===== src/rtl/gate_request_issuer.sv =====
// gate_request_issuer: scan FIFO plus request/response sequencer for the gate.
// Optional response timeout is enabled by defining GATE_TIMEOUT_EN.
module gate_request_issuer #(
    parameter int DEPTH       = 4,
    parameter int OPEN_CYCLES = 8,
    parameter int TIMEOUT     = 15
) (
    input  logic                   Clock,
    input  logic                   Clear,
    input  logic                   Scan_Valid,
    input  logic                   Scan_Exit,
    input  logic [1:0]             Scan_P,
    input  logic [1:0]             Scan_E,
    output logic                   Scan_Drop,
    output logic                   Req_Valid,
    input  logic                   Req_Ready,
    output logic                   Req_Exit,
    output logic [1:0]             Req_P,
    output logic [1:0]             Req_E,
    input  logic                   Rsp_Valid,
    input  logic                   Rsp_Grant,
    output logic                   Gate_Open,
    output logic                   Deny_LED,
    output logic                   Timeout_Err,
    output logic [$clog2(DEPTH):0] Fifo_Count,
    output logic                   Busy
);

    localparam int AW = $clog2(DEPTH);
    localparam logic [AW:0] FULL = (AW + 1)'(DEPTH);
    localparam logic [7:0] OPEN_LOAD = 8'(OPEN_CYCLES);

    typedef enum logic [1:0] {
        IDLE,
        ISSUE,
        WAIT,
        OPEN
    } state_t;

    state_t state, state_nx;

    logic [4:0]    mem [DEPTH];
    logic [AW-1:0] wr_ptr, rd_ptr;
    logic [AW:0]   count;
    logic [7:0]    open_cnt;
    logic          push, pop;
    logic          rsp_grant, rsp_deny, tmo;
    logic          drop_q, deny_q, tmo_q;

    assign pop       = (state == ISSUE) & Req_Ready;
    assign push      = Scan_Valid & ((count != FULL) | pop);
    assign rsp_grant = (state == WAIT) & Rsp_Valid & Rsp_Grant;
    assign rsp_deny  = (state == WAIT) & Rsp_Valid & ~Rsp_Grant;

`ifdef GATE_TIMEOUT_EN
    localparam logic [7:0] TMO_LAST = 8'(TIMEOUT - 1);
    logic [7:0] wait_cnt;

    // Wait counter: held at zero outside WAIT so it restarts on each entry.
    always_ff @(posedge Clock or posedge Clear) begin
        if (Clear) begin
            wait_cnt <= '0;
        end else if (state != WAIT) begin
            wait_cnt <= '0;
        end else begin
            wait_cnt <= wait_cnt + 8'd1;
        end
    end

    // A response on the expiry edge wins over the timeout.
    assign tmo = (state == WAIT) & ~Rsp_Valid & (wait_cnt == TMO_LAST);
`else
    assign tmo = 1'b0;
`endif

    // Storage array; contents need no reset because the pointers define validity.
    always_ff @(posedge Clock) begin
        if (push) begin
            mem[wr_ptr] <= {Scan_Exit, Scan_P, Scan_E};
        end
    end

    // FIFO pointers and occupancy.
    always_ff @(posedge Clock or posedge Clear) begin
        if (Clear) begin
            wr_ptr <= '0;
            rd_ptr <= '0;
            count  <= '0;
        end else begin
            if (push) begin
                wr_ptr <= wr_ptr + 1'b1;
            end
            if (pop) begin
                rd_ptr <= rd_ptr + 1'b1;
            end
            if (push & ~pop) begin
                count <= count + 1'b1;
            end else if (pop & ~push) begin
                count <= count - 1'b1;
            end
        end
    end

    // Gate-open down-counter, loaded on grant.
    always_ff @(posedge Clock or posedge Clear) begin
        if (Clear) begin
            open_cnt <= '0;
        end else if (rsp_grant) begin
            open_cnt <= OPEN_LOAD;
        end else if ((state == OPEN) && (open_cnt != 8'd1)) begin
            open_cnt <= open_cnt - 8'd1;
        end
    end

    // Registered one-cycle indicator pulses.
    always_ff @(posedge Clock or posedge Clear) begin
        if (Clear) begin
            drop_q <= 1'b0;
            deny_q <= 1'b0;
            tmo_q  <= 1'b0;
        end else begin
            drop_q <= Scan_Valid & ~push;
            deny_q <= rsp_deny | tmo;
            tmo_q  <= tmo;
        end
    end

    // FSM state register.
    always_ff @(posedge Clock or posedge Clear) begin
        if (Clear) begin
            state <= IDLE;
        end else begin
            state <= state_nx;
        end
    end

    // FSM next-state and state-decoded outputs.
    always_comb begin
        state_nx  = state;
        Req_Valid = 1'b0;
        Gate_Open = 1'b0;
        Busy      = (state != IDLE);
        unique case (state)
            IDLE: begin
                if (count != '0) begin
                    state_nx = ISSUE;
                end
            end
            ISSUE: begin
                Req_Valid = 1'b1;
                if (Req_Ready) begin
                    state_nx = WAIT;
                end
            end
            WAIT: begin
                if (rsp_grant) begin
                    state_nx = OPEN;
                end else if (rsp_deny | tmo) begin
                    state_nx = IDLE;
                end
            end
            OPEN: begin
                Gate_Open = 1'b1;
                if (open_cnt == 8'd1) begin
                    state_nx = IDLE;
                end
            end
            default: state_nx = IDLE;
        endcase
    end

    assign {Req_Exit, Req_P, Req_E} = Req_Valid ? mem[rd_ptr] : 5'd0;
    assign Scan_Drop   = drop_q;
    assign Deny_LED    = deny_q;
    assign Timeout_Err = tmo_q;
    assign Fifo_Count  = count;

endmodule


===== config.mk =====
export PLATFORM = asap7
export DESIGN_NAME = gate_request_issuer
export DESIGN_NICKNAME = d
export VERILOG_FILES = /design/src/rtl/gate_request_issuer.sv
export SDC_FILE = /design/constraint.sdc
export NUM_CORES = 1
export LEC_CHECK = 0
export BUFFER_PORTS_ARGS = -buffer_cell BUFx2_ASAP7_75t_R
export CORE_MARGIN = 1
export CORE_UTILIZATION = 40
export CORNER = TC
export CTS_CLUSTER_SIZE = 25
export DETAILED_ROUTE_END_ITERATION = 16
export GPL_TIMING_DRIVEN = 0
export PLACE_DENSITY_LB_ADDON = 0.15
export SYNTH_ARGS = -nofsm -noshare
export SYNTH_HDL_FRONTEND = slang
export SYNTH_SLANG_ARGS = --single-unit

===== constraint.sdc =====
# times in ps, capacitances in fF
create_clock -name Clock -period 210 [get_ports Clock]
set_input_delay 0 -clock Clock [delete_from_list [all_inputs] [get_ports Clock]]
set_output_delay 0 -clock Clock [all_outputs]
set_load 3 [all_outputs]

==> results_dict.tcl, run 1 <==
set metrics [dict create \
    worst_slew_pin_slew_ps 167 \
    internal-power_mw 0.915 \
    final_max_slew_viol_count 0 \
    p_leak_nw 34.8 \
    drt_iter0_drc 25 \
    ios 25 \
    route.detailed.drc 0 \
    design_area_um2 41.0 \
    cts_inserted_buffers 5 \
    power_frac_seq_pct 31.6 \
    fin_ws_ps -37.9 \
    status "complete, but fails checks" \
    first_global_vias 2208 \
    clock-sinks 39 \
    fin_tns_setup_ps -664 \
    cts_root_buffer "BUFx2" \
    dr_wl_m3_um 309 \
    finalPower_mw 1.44 \
    path_class "reg2out" \
    end_kind "primary output" \
    die_h_um 10.6 \
    h-tree-depth 2 \
    p_switching_mw 0.522 \
    m4_length_um 44 \
    peakVddDrop_mv 6.33 \
    avgViaCountPerCell 6.10 \
    worstPathRequired_ps 210 \
    arrival_ps 248 \
    regArea_um2 13.0 \
    ys_seq_area_share_pct 43.8 \
    vias 2379 \
    firstDrtPassIters 2 \
    rsz0062_at_grt "true" \
    hold_slack_ps 5.72 \
    clk_pin_slew_ps 36 \
    cp_max_fo 10 \
    switching_share_pct 36.3 \
    post_drt_wl_per_cell_um 1.59 \
    clockBufferDepth 2 \
    syn_area_um2 29.8 \
    drive_above_1_share_pct 49.7 \
    synth_top_area_share_pct 24.2 \
    chipWidth_um 10.6 \
    instances_no_fill 390 \
    rows 31 \
    netlist_instances 223 \
    synth_cell_types 33 \
    ant_nets 0 \
    grt_max_degree 20 \
    clk_latency_ps 53 \
    gp_congestion 0.501 \
    ys_ff_latch 39 \
    portBuffers 23 \
    dp.cells 326 \
    powerDensity_nw_per_um2 35100 \
    multi_input_area_um2 14.9 \
    power_frac_clock_pct 8.2 \
    final_util_pct 57.1 \
    maxCapViolations 0 \
    max_slew_margin_pct 47.9 \
    track_usage_pct 6.89 \
    wl_um 620 \
    fin_worst_skew_ps 4.59 \
    hold_class "in2reg" \
    dp.final_hpwl_um 402 \
    top_layer "M5" \
    violations "setup timing" \
    dieArea_um2 113 \
    insertedDiodeCount 0 \
    place_area_um2 34.5 \
    final.min_clock_period_ps 248 \
    yosys_warnings 1 \
    synthTopCellsByArea "DFFASRHQNx1, DFFHQNx1, OA21x2" \
    setup_viol 42 \
    initial_core_util_pct 41.4 \
    nFillCells 399 \
    finalCritPeriodShare_pct 118 \
    max_freq_mhz 4030 \
    grt_overflow 0 \
    nets 338 \
    wl_m2_um 246 \
    avgSynthCellArea_um2 0.134 \
    startpoint_type "flop" \
    pwr-share-comb_pct 60.2 \
    syn2layout_area_growth_pct 37.8 \
    grt_pass1_wl_um 984 \
    yosys.area.top_type "DFFASRHQNx1" \
    pre_cts_ws_ps -30.9 \
    finalHoldViolations 0 \
    core_area_um2 71.9 \
    cts_tree "done" \
]
## cells by family (layout without fill, tap and decap cells)
kind of cell	Yosys count	after routing	synth area share [%]
other	2	20	0.294
buffers and inverters	43	130	8.42
AO/OA/AOI/OAI	55	55	19.9
AND/OR/NAND/NOR	77	77	23.8
flip-flops	39	39	43.8
XOR/XNOR	7	7	3.87
## worst paths after layout
| kind | cells past startpoint | start | slack [ps] | endpoint |
|---|---|---|---|---|
| max | 5 | rd_ptr[1] | -38 | Req_Exit |
| min | 4 | Scan_P[0] | 6 | mem[1][2] |
| max reg2reg | 5 | state[0] | -20 | Fifo_Count[2] |
| min reg2reg | 2 | mem[2][1] | 62 | mem[2][1] |
| max in group asynchronous | 4 | Clear | 162 | open_cnt[7] |
| min in group asynchronous | 4 | Clear | 15 | wr_ptr[1] |
## critical path, stage by stage (launching register included)
cell,delay [ps]
DFFASRHQNx1,73
BUFx6f,30
NAND2x1,10
OA211x2,36
OA21x2,26
BUFx6f,18
## power by group through the flow
stage / combinational [mW] / sequential, mW / clock (mW)
6_report: 0.866 / 0.455 / 0.117
2_1_floorplan: 0.555 / 0.473 / 0
3_5_place_dp: 0.643 / 0.487 / 0
5_1_grt: 0.900 / 0.462 / 0.125
4_1_cts: 0.830 / 0.454 / 0.118
3_3_place_gp: 0.641 / 0.485 / 0
## cells in the mapped netlist (all sizes together)
cell / instances
AOI21: 3
INV: 35
AND4: 5
OR2: 1
XOR2: 1
AOI211: 1
BUF: 8
OR4: 2
XNOR2: 6
DFFASRHQN: 19
AND5: 2
DFFHQN: 20
NOR2: 7
AND3: 16
OA211: 12
NAND2: 17
TIEHI: 1
OAI21: 2
OA21: 22
AND2: 10
TIELO: 1
OR3: 17
AO211: 1
OA22: 1
AO21: 13
## final cells by class
cell class	count	area share [%]
flip-flops and latches	39	31.8
inverters	35	3.95
plain buffers	7	2.45
tie cells	20	2.13
multi-input cells	139	36.3
repair buffers	80	17.4
clock buffers	8	1.64
well taps	62	4.41
## per-layer routing
| layer | track usage, % | vias up |
|---|---|---|
| M7 | 0 | - |
| M6 | 0 | 0 |
| M5 | 2.45 | 0 |
| M4 | 1.78 | 25 |
| M3 | 14.0 | 131 |
| M2 | 15.3 | 1293 |
| M1 | - | 930 |
## registers in the layout (all words and copies together), names as in the netlist
name and count:
mem 20, open_cnt 8, Fifo_Count 3, rd_ptr 2
state 2, wr_ptr 2, Deny_LED 1, Scan_Drop 1
## cells in the final DEF, fill, tap and decap left out, types with 2 or more instances in the layout
cell type / count
OA211x2: 12
AOI21x1: 3
OR3x1: 17
NAND2x2: 5
AO21x1: 13
BUFx3: 35
BUFx2: 42
AND4x2: 2
OA21x2: 22
DFFHQNx1: 20
TIEHIx1: 19
XNOR2x2: 4
BUFx4f: 2
INVx2: 4
DFFASRHQNx1: 19
AND3x1: 15
XNOR2x1: 2
AND2x2: 7
NOR2x2: 2
BUFx6f: 15
AND4x1: 3
NAND2x1: 12
OAI21x1: 2
OR4x1: 2
AND2x4: 3
NOR2x1: 5
INVx1: 30
## repair_timing
item                                    4_1_cts  5_1_grt
setup buffers                                28        6
endpoints found under the setup margin       42       45
hold buffers                                 20        1
resized for setup                            31        7
cloned                                        2        0
pin swaps                                    21       19
endpoints found under the hold margin        44        1
No activity file was read; power rests on OpenSTA's default activity.
==> run 2: changes to the inputs <==
--- a/config.mk
+++ b/config.mk
@@ -7,7 +7,7 @@
 export LEC_CHECK = 0
 export BUFFER_PORTS_ARGS = -buffer_cell BUFx2_ASAP7_75t_R
 export CORE_MARGIN = 1
-export CORE_UTILIZATION = 40
+export CORE_UTILIZATION = 53
 export CORNER = TC
 export CTS_CLUSTER_SIZE = 25
 export DETAILED_ROUTE_END_ITERATION = 16
==> constraint.sdc (replaced) <==
# times in ps, capacitances in fF
create_clock -name Clock -period 210 [get_ports Clock]
set_input_delay 31.5 -clock Clock [delete_from_list [all_inputs] [get_ports Clock]]
set_output_delay 31.5 -clock Clock [all_outputs]
set_load 3 [all_outputs]
==> run 2 against run 1 <==
Against the previous run:
- the flow still finishes with violations (setup timing)
- die area shrank 20%
- clock skew is 1.4 ps higher
- worst setup slack got worse by 31 ps
- non-clock buffer count decreased by 20
- largest power group unchanged
- worst hold slack gained 0.41 ps
- via count shrank 3.2%
- largest cell class unchanged
- first-iteration DRC count is 8.0% lower
==> results_dict.tcl, run 2 (synthesis results as in run 1) <==
set metrics [dict create \
    status "complete, but fails checks" \
    violations "setup timing" \
    fin_ws_ps -69.4 \
    core_area_um2 54.3 \
    clk_latency_ps 55 \
    worst_slew_pin_slew_ps 163 \
    finalHoldViolations 0 \
    first_global_vias 2117 \
    final_max_slew_viol_count 0 \
    h-tree-depth 2 \
    dp.final_hpwl_um 387 \
    syn2layout_area_growth_pct 34.4 \
    cts_inserted_buffers 5 \
    critical_path_depth 5 \
    peakVddDrop_mv 8.17 \
    rows 27 \
    dieArea_um2 90.1 \
    clk_pin_slew_ps 39 \
    top_register "mem" \
    maxCapViolations 0 \
    finalCritPeriodShare_pct 133 \
    drt_iter0_drc 23 \
    top_layer "M5" \
    end_kind "primary output" \
    hold_class "in2reg" \
    min_from "Rsp_Valid" \
    r2r_cells 6 \
    crit_path_end "Req_E[1]" \
    worstPathRequired_ps 179 \
    avgViaCountPerCell 6.36 \
    dr_wl_m3_um 286 \
    gp_congestion 0.532 \
    crit_path_frequent_cell "BUFx6f" \
    startpoint_type "flop" \
    route.detailed.drc 0 \
    rsz0062_at_grt "true" \
    portBuffers 23 \
    final_common_cell "INVx1" \
    final.min_clock_period_ps 279 \
    clock-sinks 39 \
    rr_startpoint "state[0]" \
    drive_above_1_share_pct 46.4 \
    cp-startpoint "rd_ptr[1]" \
    ant_nets 0 \
    insertedDiodeCount 0 \
    path_class "reg2out" \
    dp.cells 318 \
    clockBufferDepth 2 \
    vias 2304 \
    rrSetupSlack_ps -36 \
    crit_family "flip-flops" \
    powerDensity_nw_per_um2 36900 \
    wl_m2_um 224 \
    nets 318 \
    place_area_um2 34.2 \
    final_cell_mix "INVx1, BUFx3, BUFx6f" \
    die_h_um 9.49 \
    design_area_um2 40.0 \
    max_freq_mhz 3580 \
    instances_no_fill 362 \
    worst-path-buf-inv 2 \
    reg2reg_to "mem[1][2]" \
    grt_pass1_wl_um 954 \
    firstDrtPassIters 4 \
    chipWidth_um 9.49 \
    ios 25 \
    grt_max_degree 20 \
    wl_um 584 \
    m4_length_um 52 \
    track_usage_pct 8.30 \
    grt_overflow 0 \
    cp_cell_sequence "BUFx6f > NAND2x1 > OA211x2 > OA21x2 > BUFx6f" \
    slowest_stage "DFFASRHQNx1" \
    setup_viol 47 \
    initial_core_util_pct 54.8 \
    cts_tree "done" \
    hold_slack_ps 6.13 \
    largest_reg_flops 20 \
    arrival_ps 248 \
    post_drt_wl_per_cell_um 1.61 \
    max_stage_delay_ps 73 \
    p_leak_nw 34.5 \
    cp_max_fo 10 \
    cts_root_buffer "BUFx2" \
    max_slew_margin_pct 49.0 \
    fin_worst_skew_ps 6.03 \
]
## run 2: repair_timing
item	CTS	global route
endpoints found under the hold margin	2	0
setup endpoints to repair	43	48
setup buffers	28	5
hold buffers	3	0
gates resized for setup	47	8
cloned	2	0
pin swaps	26	14
## run 2: area by class of cell
class,instances,area (um^2)
plain buffers,7,1.01
clock buffers,8,0.729
fillers,282,14.3
inverters,35,1.65
multi-input cells,139,14.8
flip-flops and latches,39,13.0
well taps,54,1.57
tie cells,20,0.875
repair buffers,60,6.37
## run 2: through the flow
stage | setup slack (ps) | power [mW] | setup TNS, ps | utilization (%)
2_1_floorplan | -22.6 | 1.03 | -314 | -
3_3_place_gp | -33.4 | 1.12 | -737 | 63.0
3_5_place_dp | -33.4 | 1.13 | -748 | 63.0
4_1_cts | -69.3 | 1.44 | -1358 | 72.4
5_1_grt | -78.8 | 1.52 | -1734 | 73.6
6_report | -69.4 | 1.48 | -1496 | 73.6
## run 2: worst min path at each step
stage	to	slack, ps	depth (start not counted)
finish	Deny_LED	6	3
detailed placement	Deny_LED	56	2
global placement	Deny_LED	55	2
global route	Deny_LED	4	3
floorplan	Deny_LED	35	1
CTS	Deny_LED	7	3
## run 2: worst min-delay path, cell delays in order
cell and delay [ps]:
BUFx2 15, BUFx2 19, AND4x1 17
## run 2: metal layers
metal / global-route usage (%) / vias up
M4: 2.57 / 24
M3: 16.2 / 136
M2: 19.1 / 1253
M5: 2.64 / 0
M6: 0 / 0
M1: - / 891
M7: 0 / -
## run 2: where the power goes
part	total (mW)	internal [mW]	switching (mW)	leakage, nW
Sequential	0.456	0.385	0.0712	7.82
Combinational	0.893	0.511	0.382	25.9
Clock	0.126	0.0534	0.0729	0.784
==> run 3: changes to the inputs <==
--- a/config.mk
+++ b/config.mk
@@ -6,6 +6,7 @@
 export NUM_CORES = 1
 export LEC_CHECK = 0
 export BUFFER_PORTS_ARGS = -buffer_cell BUFx2_ASAP7_75t_R
+export CORE_ASPECT_RATIO = 1.5
 export CORE_MARGIN = 1
 export CORE_UTILIZATION = 53
 export CORNER = TC
==> run 3 against run 2 <==
Against the previous run:
- the run still ends with setup timing unresolved
- critical path depth unchanged
- design area rose by 1.5%
- worst hold slack gained 5.1 ps
- sequential power is essentially flat
==> results_dict.tcl, run 3 (synthesis results as in run 1) <==
set metrics [dict create \
    dieArea_um2 90.8 \
    status "complete, but fails checks" \
    cts_tree "done" \
    h-tree-depth 2 \
    dp.final_hpwl_um 398 \
    busiest_layer "M3" \
    peakVddDrop_mv 7.02 \
    cts_root_buffer "BUFx2" \
    firstDrtPassIters 3 \
    p_leak_nw 35.2 \
    max_freq_mhz 3610 \
    internal-power_mw 0.939 \
    ios 25 \
    post_drt_wl_per_cell_um 1.54 \
    nFillCells 275 \
    hold_class "in2reg" \
    grt_max_degree 20 \
    drt_iter0_drc 42 \
    final_util_pct 75.4 \
    drive_above_1_share_pct 47.8 \
    power_frac_clock_pct 8.1 \
    finalPower_mw 1.47 \
    powerDensity_nw_per_um2 36100 \
    fin_ws_ps -66.7 \
    p_switching_mw 0.528 \
    rsz0062_at_grt "true" \
    grtUsagem4_pct 1.99 \
    portBuffers 23 \
    end_kind "primary output" \
    violations "setup timing" \
    worstPathRequired_ps 179 \
    final.min_clock_period_ps 277 \
    fin_worst_skew_ps 6.56 \
    maxCapViolations 0 \
    grtUsagem2_pct 15.0 \
    vias 2191 \
    cts_inserted_buffers 5 \
    finalHoldViolations 0 \
    final_cell_mix "BUFx3, INVx1, BUFx6f, OA21x2, BUFx2" \
    first_global_vias 2148 \
    startpoint_type "flop" \
    track_usage_pct 8.15 \
    grt_overflow 0 \
    finalCritPeriodShare_pct 132 \
    syn2layout_area_growth_pct 36.4 \
    final_max_slew_viol_count 0 \
    clk_latency_ps 55 \
    switching_share_pct 36.0 \
    max_slew_margin_pct 47.2 \
    nets 322 \
    insertedDiodeCount 0 \
    wl_um 581 \
    path_class "reg2out" \
    top_register "mem" \
    cp_max_fo 10 \
    setup_viol 47 \
    grt_pass1_wl_um 944 \
    initial_core_util_pct 55.2 \
    ant_nets 0 \
    grtUsagem3_pct 19.7 \
    core_area_um2 53.9 \
    gp_congestion 0.501 \
    pre_cts_ws_ps -30.7 \
    rows 33 \
    die_h_um 11.2 \
    clock-sinks 39 \
    final_common_cell "BUFx3" \
    chipWidth_um 8.12 \
    arrival_ps 245 \
    avgViaCountPerCell 5.80 \
    clk_pin_slew_ps 34 \
    worst_slew_pin_slew_ps 169 \
    largest_reg_flops 20 \
    clockBufferDepth 2 \
    power_frac_seq_pct 31.1 \
    pwr-share-comb_pct 60.8 \
    route.detailed.drc 0 \
]
==> run 3: worst max-delay path: stages, from the launching register on <==
cell,delay [ps]
DFFASRHQNx1,72
BUFx6f,30
NAND2x1,10
OA211x2,36
OA21x2,26
BUFx6f,18
==> run 3: layout make-up <==
type	instances	area, um^2	area share [%]
Timing Repair Buffer	64	6.60	16.3
Buffer	7	1.01	2.48
Clock buffer	6	0.539	1.33
Tie cell	20	0.875	2.15
Tap cell	66	1.92	4.74
Clock inverter	2	0.146	0.359
Sequential cell	39	13.0	32.1
Multi-Input combinational cell	139	14.8	36.4
Inverter	35	1.68	4.13
==> run 3: metal layers <==
metal | wire length (um) | vias to the layer above | share of wire [%]
M1 | - | 900 | -
M2 | 194 | 1176 | 33
M3 | 336 | 100 | 58
M4 | 35 | 15 | 6.0
M5 | 14 | 0 | 2.4
M6 | 0 | 0 | 0
M7 | 0 | - | 0
==> run 3: worst paths after layout <==
path	from	cells after the start	slack [ps]	endpoint
min in group asynchronous	Clear	2	12	Scan_Drop
max in group asynchronous	Clear	2	163	open_cnt[2]
hold / removal	Rsp_Valid	3	11	Deny_LED
setup reg to reg	Fifo_Count[0]	6	-37	mem[1][1]
setup / recovery	rd_ptr[1]	5	-67	Req_Exit
hold reg to reg	mem[2][1]	2	63	mem[2][1]
==> run 3: power by group through the flow <==
stage                     combinational (mW)  sequential, mW  clock, mW
final                                  0.892           0.457      0.120
after global routing                   0.925           0.464      0.126
after CTS                              0.870           0.456      0.121
after detailed placement               0.641           0.485          0
after global placement                 0.637           0.483          0
after floorplan                        0.555           0.473          0
==> run 3: what timing repair did <==
action                                  in CTS  in global routing
hold buffers                                 3                  0
gates resized for setup                     49                  2
endpoints found under the hold margin        2                  0
setup buffers                               30                  7
endpoints found under the setup margin      45                 48
pin swaps                                   22                  9
cloned                                       2                  0
==> run 3: per-stage QoR <==
stage          cell area (um^2)  setup TNS (ps)  hold WS [ps]  std cells
3_5_place_dp               34.6            -696          56.0        330
5_1_grt                    40.6           -1687          7.33        378
6_report                   40.6           -1448          11.2        378
2_1_floorplan              31.0            -314          34.8        241
3_3_place_gp               34.6            -690          55.7        330
4_1_cts                    40.1           -1425          7.29        372
